==> config.mk <==
export PLATFORM = ihp-sg13g2
export DESIGN_NAME = riscv_multicycle_ctrl
export DESIGN_NICKNAME = d
export VERILOG_FILES = /design/src/rtl/riscv_multicycle_ctrl.sv
export SDC_FILE = /design/constraint.sdc
export NUM_CORES = 1
export LEC_CHECK = 0
export BUFFER_PORTS_ARGS = -buffer_cell sg13g2_buf_4
export CAP_MARGIN = 10
export CORE_AREA = 18 18 128 109
export CTS_CLUSTER_DIAMETER = 80
export CTS_CLUSTER_SIZE = 8
export DETAILED_ROUTE_END_ITERATION = 8
export DIE_AREA = 0 0 146 127
export GPL_TIMING_DRIVEN = 1
export HOLD_SLACK_MARGIN = 0.1
export PLACE_DENSITY_LB_ADDON = 0.08
export SETUP_SLACK_MARGIN = 0.4
export SYNTH_ARGS = -nofsm -noshare
export SYNTH_HDL_FRONTEND = slang
export SYNTH_SLANG_ARGS = --single-unit
==> constraint.sdc <==
create_clock -name clk -period 1.6 [get_ports clk]
set_input_delay 0.08 -clock clk [delete_from_list [all_inputs] [get_ports clk]]
set_output_delay 0.08 -clock clk [all_outputs]
set_load 0.02 [all_outputs]
==> src/rtl/riscv_multicycle_ctrl.sv <==
// Multicycle sequencer: FETCH/DECODE/EXEC/MEM/WB control for the core datapath.
// Ports: imem/dmem req-ready, IR-derived datapath strobes, state, flags, retire count.
module riscv_multicycle_ctrl #(
    parameter int unsigned TIMEOUT = 16,
    parameter int unsigned CNT_W   = 32
) (
    input  logic             clk,
    input  logic             rst,
    input  logic             start,
    input  logic [31:0]      instr,
    output logic             imem_req,
    input  logic             imem_ready,
    output logic             dmem_req,
    output logic             dmem_we,
    input  logic             dmem_ready,
    input  logic             alu_zero_flag,
    input  logic             last_instr_flag,
    output logic             ir_write_en,
    output logic             pc_write_en,
    output logic [1:0]       pc_sel,
    output logic             reg_write_en,
    output logic             alu_src_b,
    output logic [1:0]       mem_to_reg_sel,
    output logic [3:0]       alu_op,
    output logic [2:0]       state_out,
    output logic             finish_flag,
    output logic             error_flag,
    output logic [CNT_W-1:0] instr_count
);

    typedef enum logic [2:0] {
        S_IDLE, S_FETCH, S_DECODE, S_EXEC,
        S_MEM, S_WB, S_HALT, S_ERROR
    } state_t;

    localparam logic [6:0] OP_R    = 7'b0110011;
    localparam logic [6:0] OP_I    = 7'b0010011;
    localparam logic [6:0] OP_LD   = 7'b0000011;
    localparam logic [6:0] OP_ST   = 7'b0100011;
    localparam logic [6:0] OP_BR   = 7'b1100011;
    localparam logic [6:0] OP_JAL  = 7'b1101111;
    localparam logic [6:0] OP_JALR = 7'b1100111;
    localparam logic [6:0] OP_LUI  = 7'b0110111;

    localparam logic [3:0] A_ADD  = 4'd0;
    localparam logic [3:0] A_SUB  = 4'd1;
    localparam logic [3:0] A_AND  = 4'd2;
    localparam logic [3:0] A_OR   = 4'd3;
    localparam logic [3:0] A_XOR  = 4'd4;
    localparam logic [3:0] A_SLL  = 4'd5;
    localparam logic [3:0] A_SRL  = 4'd6;
    localparam logic [3:0] A_SRA  = 4'd7;
    localparam logic [3:0] A_SLT  = 4'd8;
    localparam logic [3:0] A_SLTU = 4'd9;
    localparam logic [3:0] A_PASS = 4'd10;

    localparam int WW = (TIMEOUT > 1) ? $clog2(TIMEOUT) : 1;
    localparam logic [WW-1:0] LIM = WW'((TIMEOUT > 0) ? TIMEOUT - 1 : 0);

    state_t          state, nx;
    logic [31:0]     ir;
    logic [WW-1:0]   wait_cnt;
    logic            retire;
    logic            timeout_hit;

    logic [6:0] opc;
    logic [2:0] f3;
    logic       f7b5;
    logic       is_r, is_i, is_ld, is_st, is_br, is_jal, is_jalr, is_lui;
    logic       legal, taken;
    logic [3:0] f3_op, dec_op;
    logic       unused_ir;

    assign opc  = ir[6:0];
    assign f3   = ir[14:12];
    assign f7b5 = ir[30];
    assign unused_ir = ^{ir[31], ir[29:15], ir[11:7]};

    assign is_r    = (opc == OP_R);
    assign is_i    = (opc == OP_I);
    assign is_ld   = (opc == OP_LD);
    assign is_st   = (opc == OP_ST);
    assign is_br   = (opc == OP_BR) && (f3[2:1] == 2'b00);
    assign is_jal  = (opc == OP_JAL);
    assign is_jalr = (opc == OP_JALR);
    assign is_lui  = (opc == OP_LUI);
    assign legal   = is_r | is_i | is_ld | is_st | is_br
                   | is_jal | is_jalr | is_lui;

    // BEQ (f3=000) takes on zero, BNE (f3=001) on non-zero
    assign taken = f3[0] ? ~alu_zero_flag : alu_zero_flag;

    assign timeout_hit = (TIMEOUT != 0) && (wait_cnt == LIM);
    assign state_out   = state;

    // funct7[5] only selects SUB for R-type; I-type imm bit 30 is data
    always_comb begin
        f3_op = A_ADD;
        case (f3)
            3'b000:  f3_op = (is_r && f7b5) ? A_SUB : A_ADD;
            3'b001:  f3_op = A_SLL;
            3'b010:  f3_op = A_SLT;
            3'b011:  f3_op = A_SLTU;
            3'b100:  f3_op = A_XOR;
            3'b101:  f3_op = f7b5 ? A_SRA : A_SRL;
            3'b110:  f3_op = A_OR;
            default: f3_op = A_AND;
        endcase
    end

    always_comb begin
        dec_op = A_ADD;
        unique case (1'b1)
            is_r, is_i: dec_op = f3_op;
            is_br:      dec_op = A_SUB;
            is_lui:     dec_op = A_PASS;
            default:    dec_op = A_ADD;
        endcase
    end

    always_comb begin
        nx             = state;
        retire         = 1'b0;
        imem_req       = 1'b0;
        ir_write_en    = 1'b0;
        dmem_req       = 1'b0;
        dmem_we        = 1'b0;
        pc_write_en    = 1'b0;
        pc_sel         = 2'b00;
        reg_write_en   = 1'b0;
        alu_src_b      = 1'b0;
        mem_to_reg_sel = 2'b00;
        alu_op         = A_ADD;
        case (state)
            S_IDLE: if (start) nx = S_FETCH;
            S_FETCH: begin
                imem_req = 1'b1;
                if (imem_ready) begin
                    ir_write_en = 1'b1;
                    nx          = S_DECODE;
                end else if (timeout_hit) begin
                    nx = S_ERROR;
                end
            end
            S_DECODE: nx = legal ? S_EXEC : S_ERROR;
            S_EXEC: begin
                alu_op    = dec_op;
                alu_src_b = ~(is_r | is_br | is_jal);
                unique case (1'b1)
                    is_ld, is_st: nx = S_MEM;
                    is_br: begin
                        pc_write_en = 1'b1;
                        pc_sel      = taken ? 2'b01 : 2'b00;
                        retire      = 1'b1;
                    end
                    is_jal, is_jalr: begin
                        pc_write_en    = 1'b1;
                        pc_sel         = is_jal ? 2'b01 : 2'b10;
                        reg_write_en   = 1'b1;
                        mem_to_reg_sel = 2'b10;
                        retire         = 1'b1;
                    end
                    default: nx = S_WB;
                endcase
            end
            S_MEM: begin
                dmem_req = 1'b1;
                if (dmem_ready) begin
                    if (is_st) begin
                        dmem_we     = 1'b1;
                        pc_write_en = 1'b1;
                        retire      = 1'b1;
                    end else begin
                        nx = S_WB;
                    end
                end else if (timeout_hit) begin
                    nx = S_ERROR;
                end
            end
            S_WB: begin
                reg_write_en   = 1'b1;
                mem_to_reg_sel = is_ld ? 2'b01 : 2'b00;
                pc_write_en    = 1'b1;
                retire         = 1'b1;
            end
            default: nx = state;
        endcase
        if (retire) nx = last_instr_flag ? S_HALT : S_FETCH;
    end

    always_ff @(posedge clk or negedge rst) begin
        if (!rst) begin
            state       <= S_IDLE;
            ir          <= '0;
            wait_cnt    <= '0;
            instr_count <= '0;
            finish_flag <= 1'b0;
            error_flag  <= 1'b0;
        end else begin
            state <= nx;
            if (ir_write_en) ir <= instr;
            if (retire) instr_count <= instr_count + CNT_W'(1);
            if (nx == S_HALT) finish_flag <= 1'b1;
            if (nx == S_ERROR) error_flag <= 1'b1;
            if (nx != state && (nx == S_FETCH || nx == S_MEM))
                wait_cnt <= '0;
            else if (nx == state && TIMEOUT != 0 &&
                     ((state == S_FETCH && !imem_ready) ||
                      (state == S_MEM && !dmem_ready)))
                wait_cnt <= wait_cnt + WW'(1);
        end
    end

endmodule

; Word level (Yosys, flattened, before mapping)
; Index checks and enable logic that the tools add are counted.
[word_totals]
romBits = 0
inputBits = 39
latch_bits = 0
reg_bits = 72
memories = 0
mem_bits_rw = 0
[classes]
div_mod_pow = 0
n_eq_ne = 26
reduce_logical = 18
shift = 0
bitwise = 11
order_cmp = 0
muxes = 37
add_sub_neg = 2
multipliers = 0
[op_table]
columns = op, count
row1 = "adder 32 x 1 -> 32 bit, second input constant", 1
row2 = one-hot mux 4 bit (7 select lines), 1
row3 = "equality test 3 bit, second input constant", 8
row4 = two-way mux 3 bit, 8
row5 = "equality test 7 x 6 -> 1 bit, second input constant", 3
row6 = "equality test 7 bit, second input constant", 3
row7 = two-way mux 1 bit, 15
row8 = one-hot mux 3 bit (5 select lines), 1
row9 = "equality test 3 x 2 -> 1 bit, second input constant", 4
row10 = two-way mux 4 bit, 3
row11 = one-hot mux 4 bit (3 select lines), 1
row12 = "equality test 3 x 1 -> 1 bit, second input constant", 3
row13 = OR 1 bit, 9
row14 = one-hot mux 2 bit (2 select lines), 2
row15 = "equality test 7 x 2 -> 1 bit, second input constant", 1
row16 = "equality test 7 x 5 -> 1 bit, second input constant", 1
row17 = logical AND 1 bit, 6
row18 = logical NOT 3 bit, 2
row19 = two-way mux 2 bit, 3
row20 = one-hot mux 3 bit (2 select lines), 1
row21 = OR reduction 2 bit, 3
row22 = "adder 4 x 1 -> 4 bit, second input constant", 1
row23 = "equality test 4 bit, second input constant", 1
row24 = equality test 3 bit, 1
row25 = other kinds (9), 12

; Longest topological paths before layout
; Gate-level depths: netlist of the first run.
[depth]
word_depth = 15
ltp_mapped = 9

; Worst setup path before layout of the first run
; No wires, ideal clock.
[synth_path]
path_type = reg-to-reg
start = register state[0] (netlist: state_out[0])
end = register wait_cnt[1]
synth_period_minus_slack_ns = 1.510
path_stages_with_launch = 9
t_arrival_ns = 1.387
n_path_buf = 1
t_required_ns = 1.477
slack_ns = 0.090
path_cell_list = dfrbpq_1 buf_8 nand2b_1 nor2_1 a221oi_1 and2_1 a221oi_1 or3_1 o21ai_1
[synth_between]
elab_chain_len = 8
word_cells_on_any_way = 27
[synth_rtl]
columns = element, line
row1 = start: declaration, 60  ; state_t state, nx;
row2 = start signal: assignment, 200  ; state <= nx;
row3 = two-way mux 3 bit (on tied branches), "141, 176, 169"
row4 = two-way mux 3 bit (on tied branches), "168, 138"
row5 = one-hot mux 3 bit (5 select lines), 134  ; case (state)
row6 = two-way mux 3 bit, 188  ; if (retire) nx = last_instr_flag ? S_HALT : S_FETCH;
row7 = equality test 3 x 1 -> 1 bit / equality test 3 bit (equally long branches), 205  ; if (nx != state && (nx == S_FETCH || nx == S_MEM))
row8 = logical OR 1 bit, 205
row9 = logical AND 1 bit, 205
row10 = two-way mux 4 bit / nonzero test 2 bit (equally long branches), -
row11 = end signal: assignment, 210  ; wait_cnt <= wait_cnt + WW'(1);
row12 = end: declaration, 62  ; logic [WW-1:0] wait_cnt;
; Several ways; a longest one is shown, not always the timed one.
; A chain may end at the register's enable or synchronous reset.

; Worst setup path after layout of the first run
[layout_path]
start = register ir[1]
end = register wait_cnt[2]
[layout_between]
elab_chain_len = 15
word_cells_on_any_way = 37
[layout_rtl]
columns = element, line
row1 = start: declaration, 61  ; logic [31:0] ir;
row2 = start signal: assignment, 201  ; if (ir_write_en) ir <= instr;
row3 = equality test 7 x 6 -> 1 bit / equality test 7 x 5 -> 1 bit (equally long branches), "79, 80"
row4 = OR 1 bit (4 in series), 87  ; assign legal = is_r | is_i | is_ld | is_st | is_br
row5 = OR 1 bit (3 in series), 88  ; | is_jal | is_jalr | is_lui;
row6 = two-way mux 3 bit, 145  ; S_DECODE: nx = legal ? S_EXEC : S_ERROR;
row7 = one-hot mux 3 bit (5 select lines), 134
row8 = two-way mux 3 bit *, 188
row9 = equality test 3 x 1 -> 1 bit / equality test 3 bit (equally long branches), 205
row10 = logical OR 1 bit, 205
row11 = logical AND 1 bit, 205
row12 = two-way mux 4 bit / nonzero test 2 bit (equally long branches), -
; Every way passes the cells marked *; elsewhere a longest branch is shown, timed or not.

==> metrics, run 1 <==
Crit. End Element=flop; Metal2 wire length=~5.6 mm; Cell Pwr Density=just over 600 nW/µm²; first-pass GRT wire length=16.10 mm; Post-route DRC=0; initial antenna violation count=0; HPWL after DPL=7.590 mm; die height=roughly 130 µm; Finished Core Util=around 76%; die area=18540 µm²; routed via count=roughly 2500; FF+latch count, synth=52; I/O pin total=91; number of cells on the critical path=9; Clock Latency Late Sink=0.23 ns; top-count cell post-synth=dfrbpq_1; total wire length=about 11 mm; Fin. Hold Viols=0; post-route ant nets=0; crit path cell chain=nand3_1, buf_1, o21ai_1, a221oi_1, nand2b_2, a221oi_1, buf_2, or3_1, o21ai_1; Mapped Cells=between 200 and 300; FP Rows=23; Synth area leaders=dfrbpq_1 (52%), xnor2_1 (6.6%), nand2_1 (3.7%), mux2_1 (3.4%), o21ai_1 (3.4%); worst setup path start=ir[1]$_DFFE_PN0P_; grt ovf=0; CP Buf/Inv Count=2; Clock Root Buffer=buf_4; Tapcells=0; crit start category=flop; final worst-path cycle share=approximately 93%; CTS tree=built; drt wl/cell=about 24 µm; Reg clk slew, reported paths=approximately 0.05 ns; CTS Buf Count=9; detail-routed via count per cell=5.542; CP peak stage delay=about 0.22 ns; critical path fanouts, max=6; number of max-cap violations=0; final worst setup slack=0.1108 ns; Achievable Freq=roughly 0.67 GHz; htree depth=3; Slew HR=89.15%; synth unique cells=32; kind of critical path=reg -> reg; status=completed; Metal3 wire length=4.743 mm; Antenna Cells=0; DP Worst Slack=0.07931 ns; synth warn=1; Top delay family on crit path=compound AO/OA/AOI/OAI gates; Final Setup Violations=0; Layout area overhead=48.84%; Final Skew=between 0.005 and 0.006 ns; worst path arrival time=approximately 1.6 ns; starting density of the core=a little over 50%; largest net degree at the start of global routing=9; Core Box Area=about 9500 µm²; IO buf count=69; Netlist Area Pre-Place=roughly 4900 µm²; Initial DRC Count=137; Avg Synthesized Cell Area=17.86 µm²; Die Width=~150 µm; max-fanout violation count=0; GRT Resource Usage Total=under 10%; CTS max path bufs=2; critical-path cell with the highest stage delay=a221oi_1; Reg area=~2600 µm²; CTS Sinks=52; first drt pass iteration count=6; Critical Path RT=between 1.5 and 2 ns; max layer used=Metal4; sequential fraction of the synthesis area=between 50% and 60%; area leader, netlist=dfrbpq_1; vias in the first global route=about 2600; max-slew violations=0; routed wl Metal4=around 250 µm; Peak supply drop=10.85 mV; ys flop type=dfrbpq_1; Worst Max-Slew Pin Slew=0.2720 ns; # nets final=~480; area share of the largest cell type after synthesis=52.43%; fraction of layout cells with a size suffix above 1=between 30 and 40%; Synth top cells by count=dfrbpq_1 (52), nand2_1 (25), xnor2_1 (22), o21ai_1 (18); gpl congestion=approximately 0.52; Filler cells=394; Tmin final=roughly 1.5 ns; r2r startpoint=ir[1]$_DFFE_PN0P_; Multi-input gate area=2319 µm²; RSZ-0062 raised after global routing=yes; Worst R2R Path Depth=9; min-delay worst type=in -> async; leakage=around 210 nW; Net Count, Synth=311
what timing repair did:
| action | CTS | global route |
|---|---|---|
| gates resized for setup | 33 | 50 |
| setup endpoints to repair | 48 | 59 |
| endpoints found under the hold margin | 12 | 0 |
| hold buffers | 12 | 0 |
| pin swaps | 23 | 29 |
| setup buffers | 33 | 18 |
worst reg2reg max path, stage by stage (launching register included):
cell and delay (ns):
dfrbpq_2 0.20, nand3_1 0.15, buf_1 0.12, o21ai_1 0.12, a221oi_1 0.07, nand2b_2 0.14
a221oi_1 0.22, buf_2 0.16, or3_1 0.13, o21ai_1 0.07
per-layer routing:
metal / vias to the layer above / track usage, %
Metal1: 1331 / -
Metal2: 1103 / 19.25
Metal3: 49 / 12.30
Metal4: 0 / 0.05155
Metal5: - / 0
cell families (layout without fill, tap and decap cells):
| logic type | Yosys count | in the layout | synth area share [%] |
|---|---|---|---|
| AND/OR/NAND/NOR | 121 | 121 | 23.26 |
| XOR/XNOR | 33 | 33 | 9.858 |
| flip-flops | 52 | 52 | 52.43 |
| multiplexers | 9 | 9 | 3.361 |
| buffers and inverters | 19 | 195 | 3.137 |
| AO/OA/AOI/OAI | 38 | 38 | 7.952 |
cell usage in the layout, fill, tap and decap left out, types with 4 or more instances in the layout:
cell,count
mux2_1,9
nand2_2,13
and2_1,10
buf_1,58
buf_8,13
nor2_2,8
dfrbpq_2,9
dlygate4sd3_1,12
nand2b_1,4
a21oi_2,6
a221oi_1,4
xnor2_1,22
and3_1,4
a21oi_1,5
nor2_1,9
nor2b_1,5
buf_4,72
nand3_1,17
nand2_1,12
nand4_1,8
nor3_2,4
dfrbpq_1,43
inv_1,16
buf_2,20
and2_2,6
o21ai_1,18
xor2_1,11
sequential cells by signal, indices dropped and copies added, names as in the netlist:
signal and flops:
instr_count 32, ir 11, wait_cnt 4, state_out 3, error_flag 1, finish_flag 1
power by group:
| part | internal, W | switching, W |
|---|---|---|
| Sequential | 0.00214 | 0.000179 |
| Combinational | 0.000874 | 0.000794 |
| Clock | 0.000236 | 0.000274 |
| Total | 0.00325 | 0.00125 |
final timing paths:
path                                                     to  slack [ns]
worst max-delay path                wait_cnt[2]$_DFFE_PN0P_        0.11
worst min-delay path            instr_count[11]$_DFFE_PN0P_        0.20
worst max register to register      wait_cnt[2]$_DFFE_PN0P_        0.11
worst min register to register  instr_count[31]$_DFFE_PN0P_        0.29
max in group asynchronous                 ir[5]$_DFFE_PN0P_        1.06
min in group clk                          ir[4]$_DFFE_PN0P_        0.20
per-stage QoR:
step / power, W / setup TNS, ns / instances / instance area (µm²) / hold slack, ns
floorplan: 0.003030 / 0 / 272 / 4912 / 0.1693
global placement: 0.003483 / 0 / 369 / 6055 / 0.2586
detailed placement: 0.003509 / 0 / 369 / 6055 / 0.2489
CTS: 0.004258 / 0 / 430 / 6858 / 0.2146
global route: 0.004722 / -0.009961 / 448 / 7232 / 0.1841
finish: 0.004501 / 0 / 448 / 7232 / 0.1991
layout make-up:
cell class | instances | share of cell area (%)
multi-input cells | 201 | 32.06
clock buffers | 12 | 2.107
clock inverters | 4 | 0.3011
repair buffers | 165 | 28.88
inverters | 14 | 1.204
flip-flops and latches | 52 | 35.45
Power figures use the tool's default switching activity.
==> run 2: changes to the inputs <==
--- a/config.mk
+++ b/config.mk
@@ -12,7 +12,7 @@
 export CTS_CLUSTER_SIZE = 8
 export DETAILED_ROUTE_END_ITERATION = 8
 export DIE_AREA = 0 0 146 127
-export GPL_TIMING_DRIVEN = 1
+export GPL_TIMING_DRIVEN = 0
 export HOLD_SLACK_MARGIN = 0.1
 export PLACE_DENSITY_LB_ADDON = 0.08
 export SETUP_SLACK_MARGIN = 0.4
==> run 2 against run 1 <==
  * Clock skew is 0.0029 ns higher
  * Largest power group unchanged
  * Total power is 6.4% higher
  * Global-route usage increased by 0.56 points
  * Register-to-register slack worse by 0.08 ns
  * Clock power rose by 5.7%
  * Combinational power up 14%
  * Die area stayed put
  * Critical path depth did not move
  * Cell count grew 1.6%
  * Count of clock-buffer cells in the layout unchanged
  * Maximum frequency is 4.8% lower
  * Non-clock buffer count increased by 7
  * Largest cell class unchanged
==> metrics, run 2 (same netlist as run 1, synthesis figures left out) <==
drt wl/cell=27.14 µm (+15%); Cell Pwr Density=633.5 nW/µm² (+1.8%); RSZ-0062 raised after global routing=yes; starting density of the core=51.07% (unchanged); crit start category=flop; first drt pass iteration count=4 (-2); first-pass GRT wire length=17.08 mm (+6.1%); GRT Resource Usage Total=8.215% (+0.56 points); Clock Latency Late Sink=0.24 ns (about the same); max-slew violations=0 (unchanged); DP Worst Slack=-0.1720 ns (-0.2514 ns); critical-path cell with the highest stage delay=dfrbpq_2; most frequent cells in the layout=buf_4 (71), buf_1 (62), dfrbpq_1 (41), buf_8 (26), xnor2_1 (22); min-delay worst type=in -> async; Core Box Area=9515 µm² (unchanged); Critical Path RT=1.71 ns (about the same); Layout area overhead=55.56%; HPWL after DPL=7.287 mm (-4.0%); vias in the first global route=2650 (+2.9%); FP Rows=23 (unchanged); die height=127 µm (unchanged); Tmin final=1.564 ns (+0.07530 ns); Peak supply drop=16.40 mV (+51%); Top reg by flops=instr_count; Initial DRC Count=208 (+52%); Post-route DRC=0 (unchanged); Crit. End Element=flop; Fin. Hold Viols=0 (unchanged); CP peak stage delay=0.22 ns (about the same); routed via count=2713 (+9.3%); Final Skew=0.008035 ns (+0.002932 ns); Final Setup Violations=0 (unchanged); Top delay family on crit path=simple AND/OR/NAND/NOR gates; fraction of layout cells with a size suffix above 1=36.26% (+0.10 points); CTS tree=built; Largest register FFs=32 (unchanged); Clock Root Buffer=buf_4; Achievable Freq=0.6392 GHz (-4.8%); status=completed; IO buf count=69 (unchanged); htree depth=3 (unchanged); kind of critical path=reg -> reg; Filler cells=363 (-7.9%); Antenna Cells=0 (unchanged); total wire length=12.35 mm (+17%); Reg clk slew, reported paths=0.05 ns (about the same); initial antenna violation count=0 (unchanged); crit path cell chain=nand3b_1, nor4_2, o21ai_1, a21oi_2, and3_1, buf_8, buf_1, nand2_1, xnor2_1; number of max-cap violations=0 (unchanged); grt ovf=0 (unchanged); leakage=201.5 nW (-2.7%); worst path arrival time=1.67 ns (+0.07 ns); post-route ant nets=0 (unchanged); CTS Sinks=52 (unchanged); I/O pin total=91 (unchanged); max-fanout violation count=0 (unchanged); final worst-path cycle share=97.78% (+4.7 points); CTS max path bufs=2 (unchanged); CTS Buf Count=9 (unchanged); Die Width=146 µm (unchanged); design area=7559 µm² (+4.5%); Placed Area=6000 µm² (-0.90%); total power=0.004788 W (+6.4%); largest net degree at the start of global routing=9 (unchanged); die area=18540 µm² (unchanged); detail-routed via count per cell=5.963 (+7.6%); most common cell after layout, fill and taps aside=buf_4; gpl congestion=0.5127 (-0.45%); Worst Max-Slew Pin Slew=0.3309 ns (+0.05884 ns); # nets final=489 (+1.5%); biggest regs=instr_count (32), ir (11), wait_cnt (4); Slew HR=86.80% (-2.3 points); Tapcells=0 (unchanged); final worst setup slack=0.03555 ns (-0.07530 ns); CP Buf/Inv Count=2 (unchanged); critical path fanouts, max=5 (-1)
-- run 2: changes by cell type in the layout (fill, tap and decap cells not counted), moves of 4 or more --
cell / before / now
and2_1: 10 / 14
buf_2: 20 / 9
buf_1: 58 / 62
and2_2: 6 / 2
buf_8: 13 / 26
-- run 2: worst paths after layout --
kind                                             startpoint                           to  slack (ns)  cells past startpoint
worst max-delay path                      ir[0]$_DFFE_PN0P_  instr_count[27]$_DFFE_PN0P_        0.04                      9
worst min-delay path                                    rst       state_out[1]$_DFF_PN0_        0.18                      2
worst max register to register            ir[0]$_DFFE_PN0P_  instr_count[27]$_DFFE_PN0P_        0.04                      9
worst min register to register  instr_count[31]$_DFFE_PN0P_  instr_count[31]$_DFFE_PN0P_        0.29                      1
max in group asynchronous                               rst  instr_count[26]$_DFFE_PN0P_        0.77                      4
min in group clk                                 imem_ready            ir[4]$_DFFE_PN0P_        0.22                      4
-- run 2: stage by stage --
step / TNS (ns) / hold WS (ns) / cells / util (%)
floorplan: 0 / 0.1693 / 272 / -
global placement: 0 / 0.2572 / 341 / 62.15
detailed placement: -1.742 / 0.2481 / 353 / 63.06
CTS: 0 / 0.1783 / 425 / 73.00
global route: -0.1604 / 0.1632 / 455 / 79.44
finish: 0 / 0.1788 / 455 / 79.44
-- run 2: power by group --
part           internal [W]  switching (W)
sequential          0.00215       0.000201
combinational       0.00103       0.000876
clock              0.000236       0.000303
-- run 2: timing repair --
| action | CTS | global route |
|---|---|---|
| endpoints found under the hold margin | 12 | 0 |
| pin swaps | 18 | 29 |
| gates cloned | 0 | 0 |
| resized for setup | 45 | 56 |
| endpoints found under the setup margin | 65 | 60 |
| hold buffers | 12 | 0 |
| setup buffers | 44 | 30 |
-- run 2: metal layers --
layer,global-route usage (%),vias up,share of wire [%],routed length (µm)
Metal4,0.1289,2,4.6,562
Metal1,-,1336,-,-
Metal3,12.90,82,42,5195
Metal5,0,-,0.057,7
Metal2,20.98,1293,53,6583
-- run 2: final cells by class --
type                       instances  area [µm²]  share of cell area (%)
sequential                        52        2567                   33.97
multi-input combinational        201        2319                   30.68
timing repair buffer             167        2261                   29.91
clock buffer                      12       152.4                   2.016
buffer                             5       139.7                   1.848
inverter                          14       97.98                   1.296
clock inverter                     4       21.77                  0.2880
==> run 3: changes to the inputs <==
--- a/config.mk
+++ b/config.mk
@@ -15,7 +15,6 @@
 export GPL_TIMING_DRIVEN = 0
 export HOLD_SLACK_MARGIN = 0.1
 export PLACE_DENSITY_LB_ADDON = 0.08
-export SETUP_SLACK_MARGIN = 0.4
 export SYNTH_ARGS = -nofsm -noshare
 export SYNTH_HDL_FRONTEND = slang
 export SYNTH_SLANG_ARGS = --single-unit
==> run 3 against run 2 <==
  * Count of clock-buffer cells in the layout decreased by 3
  * Combinational power decreased by 33%
  * Design area decreased by 13%
  * Die area unchanged
  * Clock skew increased by 0.0014 ns
  * First-iteration DRC count decreased by 54%
  * Non-clock buffer count decreased by 50
  * Via count decreased by 15%
  * Utilization decreased by 11 points
  * Sequential power about the same
  * Critical path depth unchanged
  * Cell count decreased by 12%
  * Critical path type unchanged
==> metrics, run 3 (same netlist as run 1, synthesis figures left out) <==
status=completed; Tmin final=1.547 ns (-0.01753 ns); crit start category=flop; first drt pass iteration count=4 (unchanged); Tapcells=0 (unchanged); I/O pin total=91 (unchanged); Antenna Cells=0 (unchanged); Crit. End Element=flop; Core Box Area=9515 µm² (unchanged); htree depth=3 (unchanged); starting density of the core=51.07% (unchanged); design area=6557 µm² (-13%); HPWL after DPL=7.280 mm (about the same); FP Rows=23 (unchanged); worst path arrival time=1.66 ns (about the same); Peak supply drop=26.99 mV (+65%); die height=127 µm (unchanged); kind of critical path=reg -> reg; Filler cells=457 (+26%); initial antenna violation count=0 (unchanged); leakage=232.7 nW (+15%); most frequent cells in the layout=buf_4 (81), dfrbpq_1 (46), buf_1 (28), nand2_1 (24), xnor2_1 (22); Final Skew=0.009390 ns (+0.001355 ns); hold_ws=0.2800 ns (+0.1011 ns); Achievable Freq=0.6464 GHz (+1.1%); number of max-cap violations=0 (unchanged); Initial DRC Count=95 (-54%); Reg clk slew, reported paths=0.05 ns (about the same); fraction of layout cells with a size suffix above 1=27.36% (-8.9 points); CTS tree=built; IO buf count=69 (unchanged); Layout area overhead=34.95%; Slew HR=88.95% (+2.1 points); Clock Latency Late Sink=0.23 ns (about the same); min-delay worst type=in -> reg; Top reg by flops=instr_count; r2r startpoint=ir[4]$_DFFE_PN0P_; Placed Area=5948 µm² (-0.88%); CTS max path bufs=2 (unchanged); die area=18540 µm² (unchanged); Setup Total Neg Slack=0 ns (unchanged); Cell Pwr Density=628.1 nW/µm² (-0.85%); RSZ-0062 raised after global routing=yes; CTS Sinks=52 (unchanged); max-slew violations=0 (unchanged); total wire length=9.709 mm (-21%); largest net degree at the start of global routing=9 (unchanged); post-route ant nets=0 (unchanged); CTS Buf Count=9 (unchanged); vias in the first global route=2427 (-8.4%); grt ovf=0 (unchanged); Finished Core Util=68.92% (-11 points); Worst Max-Slew Pin Slew=0.2770 ns (-0.05383 ns); max-fanout violation count=0 (unchanged); drt wl/cell=24.15 µm (-11%); hold path start=dmem_ready; # nets final=439 (-10%); first-pass GRT wire length=15.03 mm (-12%); Largest register FFs=32 (unchanged); GRT Resource Usage Total=7.108% (-1.1 points); detail-routed via count per cell=5.744 (-3.7%); worst setup path start=ir[4]$_DFFE_PN0P_; routed via count=2309 (-15%); Fin. Hold Viols=0 (unchanged); final worst-path cycle share=96.68% (-1.1 points); Post-route DRC=0 (unchanged); most common cell after layout, fill and taps aside=buf_4; Clock Root Buffer=buf_4; gpl congestion=0.5235 (+2.1%); Die Width=146 µm (unchanged); Critical Path RT=1.71 ns (about the same); biggest regs=instr_count (32), ir (11), wait_cnt (4); total power=0.004118 W (-14%); critical path fanouts, max=8 (+3); Final Setup Violations=0 (unchanged)
## run 3: cell count changes in the layout (fill, tap and decap cells not counted), moves of 4 or more
cell      delta
nand2_2     -10
buf_16       -4
dfrbpq_2     -5
nand2_1     +10
buf_4       +10
buf_8       -24
dfrbpq_1     +5
nor2_2       -6
a21oi_2      -4
a21oi_1      +4
buf_1       -34
nor2_1       +6
## run 3: metrics by stage
step	cells	setup WS, ns
final	402	0.05307
after CTS	391	0.0004180
after detailed placement	353	-0.1950
after global routing	402	-0.05929
after global placement	341	-0.03472
after floorplan	272	0.09005
## run 3: path summary, 6_finish.rpt
path,slack (ns),cells after the start,to
hold reg to reg,0.29,1,error_flag$_DFFE_PN0P_
setup reg to reg,0.05,9,instr_count[21]$_DFFE_PN0P_
setup / recovery,0.05,9,instr_count[21]$_DFFE_PN0P_
max in group asynchronous,0.36,5,ir[30]$_DFFE_PN0P_
hold / removal,0.28,5,state_out[0]$_DFF_PN0_
min in group asynchronous,0.41,2,instr_count[30]$_DFFE_PN0P_
## run 3: power breakdown
group / switching (W) / internal [W]
Sequential: 0.000214 / 0.00214
Clock: 0.000281 / 0.000215
Combinational: 0.000648 / 0.000624
## run 3: final cells by class
type / count / area (µm²) / share of cell area [%]
sequential: 52 / 2558 / 39.01
multi-input combinational: 201 / 2192 / 33.43
timing repair buffer: 118 / 1508 / 22.99
clock buffer: 9 / 130.6 / 1.992
inverter: 14 / 83.46 / 1.273
buffer: 4 / 63.50 / 0.9685
clock inverter: 4 / 21.77 / 0.3320
## run 3: repair_timing
action,4_1_cts,5_1_grt
setup buffers,12,13
gates resized for setup,4,16
pin swaps,3,10
hold endpoints to repair,13,0
hold buffers,13,0
setup endpoints to repair,34,34
## run 3: layer usage
metal | up-vias | GRT usage, % | wire [µm]
Metal4 | 0 | 0 | 82
Metal5 | - | 0 | 0
Metal1 | 1233 | - | -
Metal2 | 1051 | 16.96 | 4973
Metal3 | 25 | 12.11 | 4654
## run 3: critical path: stages (launching register included)
cell      delay, ns
dfrbpq_1       0.25
nand2b_1       0.16
nor4_2         0.19
o21ai_1        0.17
a21oi_2        0.15
buf_1          0.11
nand4_1        0.10
buf_2          0.11
nor3_2         0.08
xor2_1         0.11
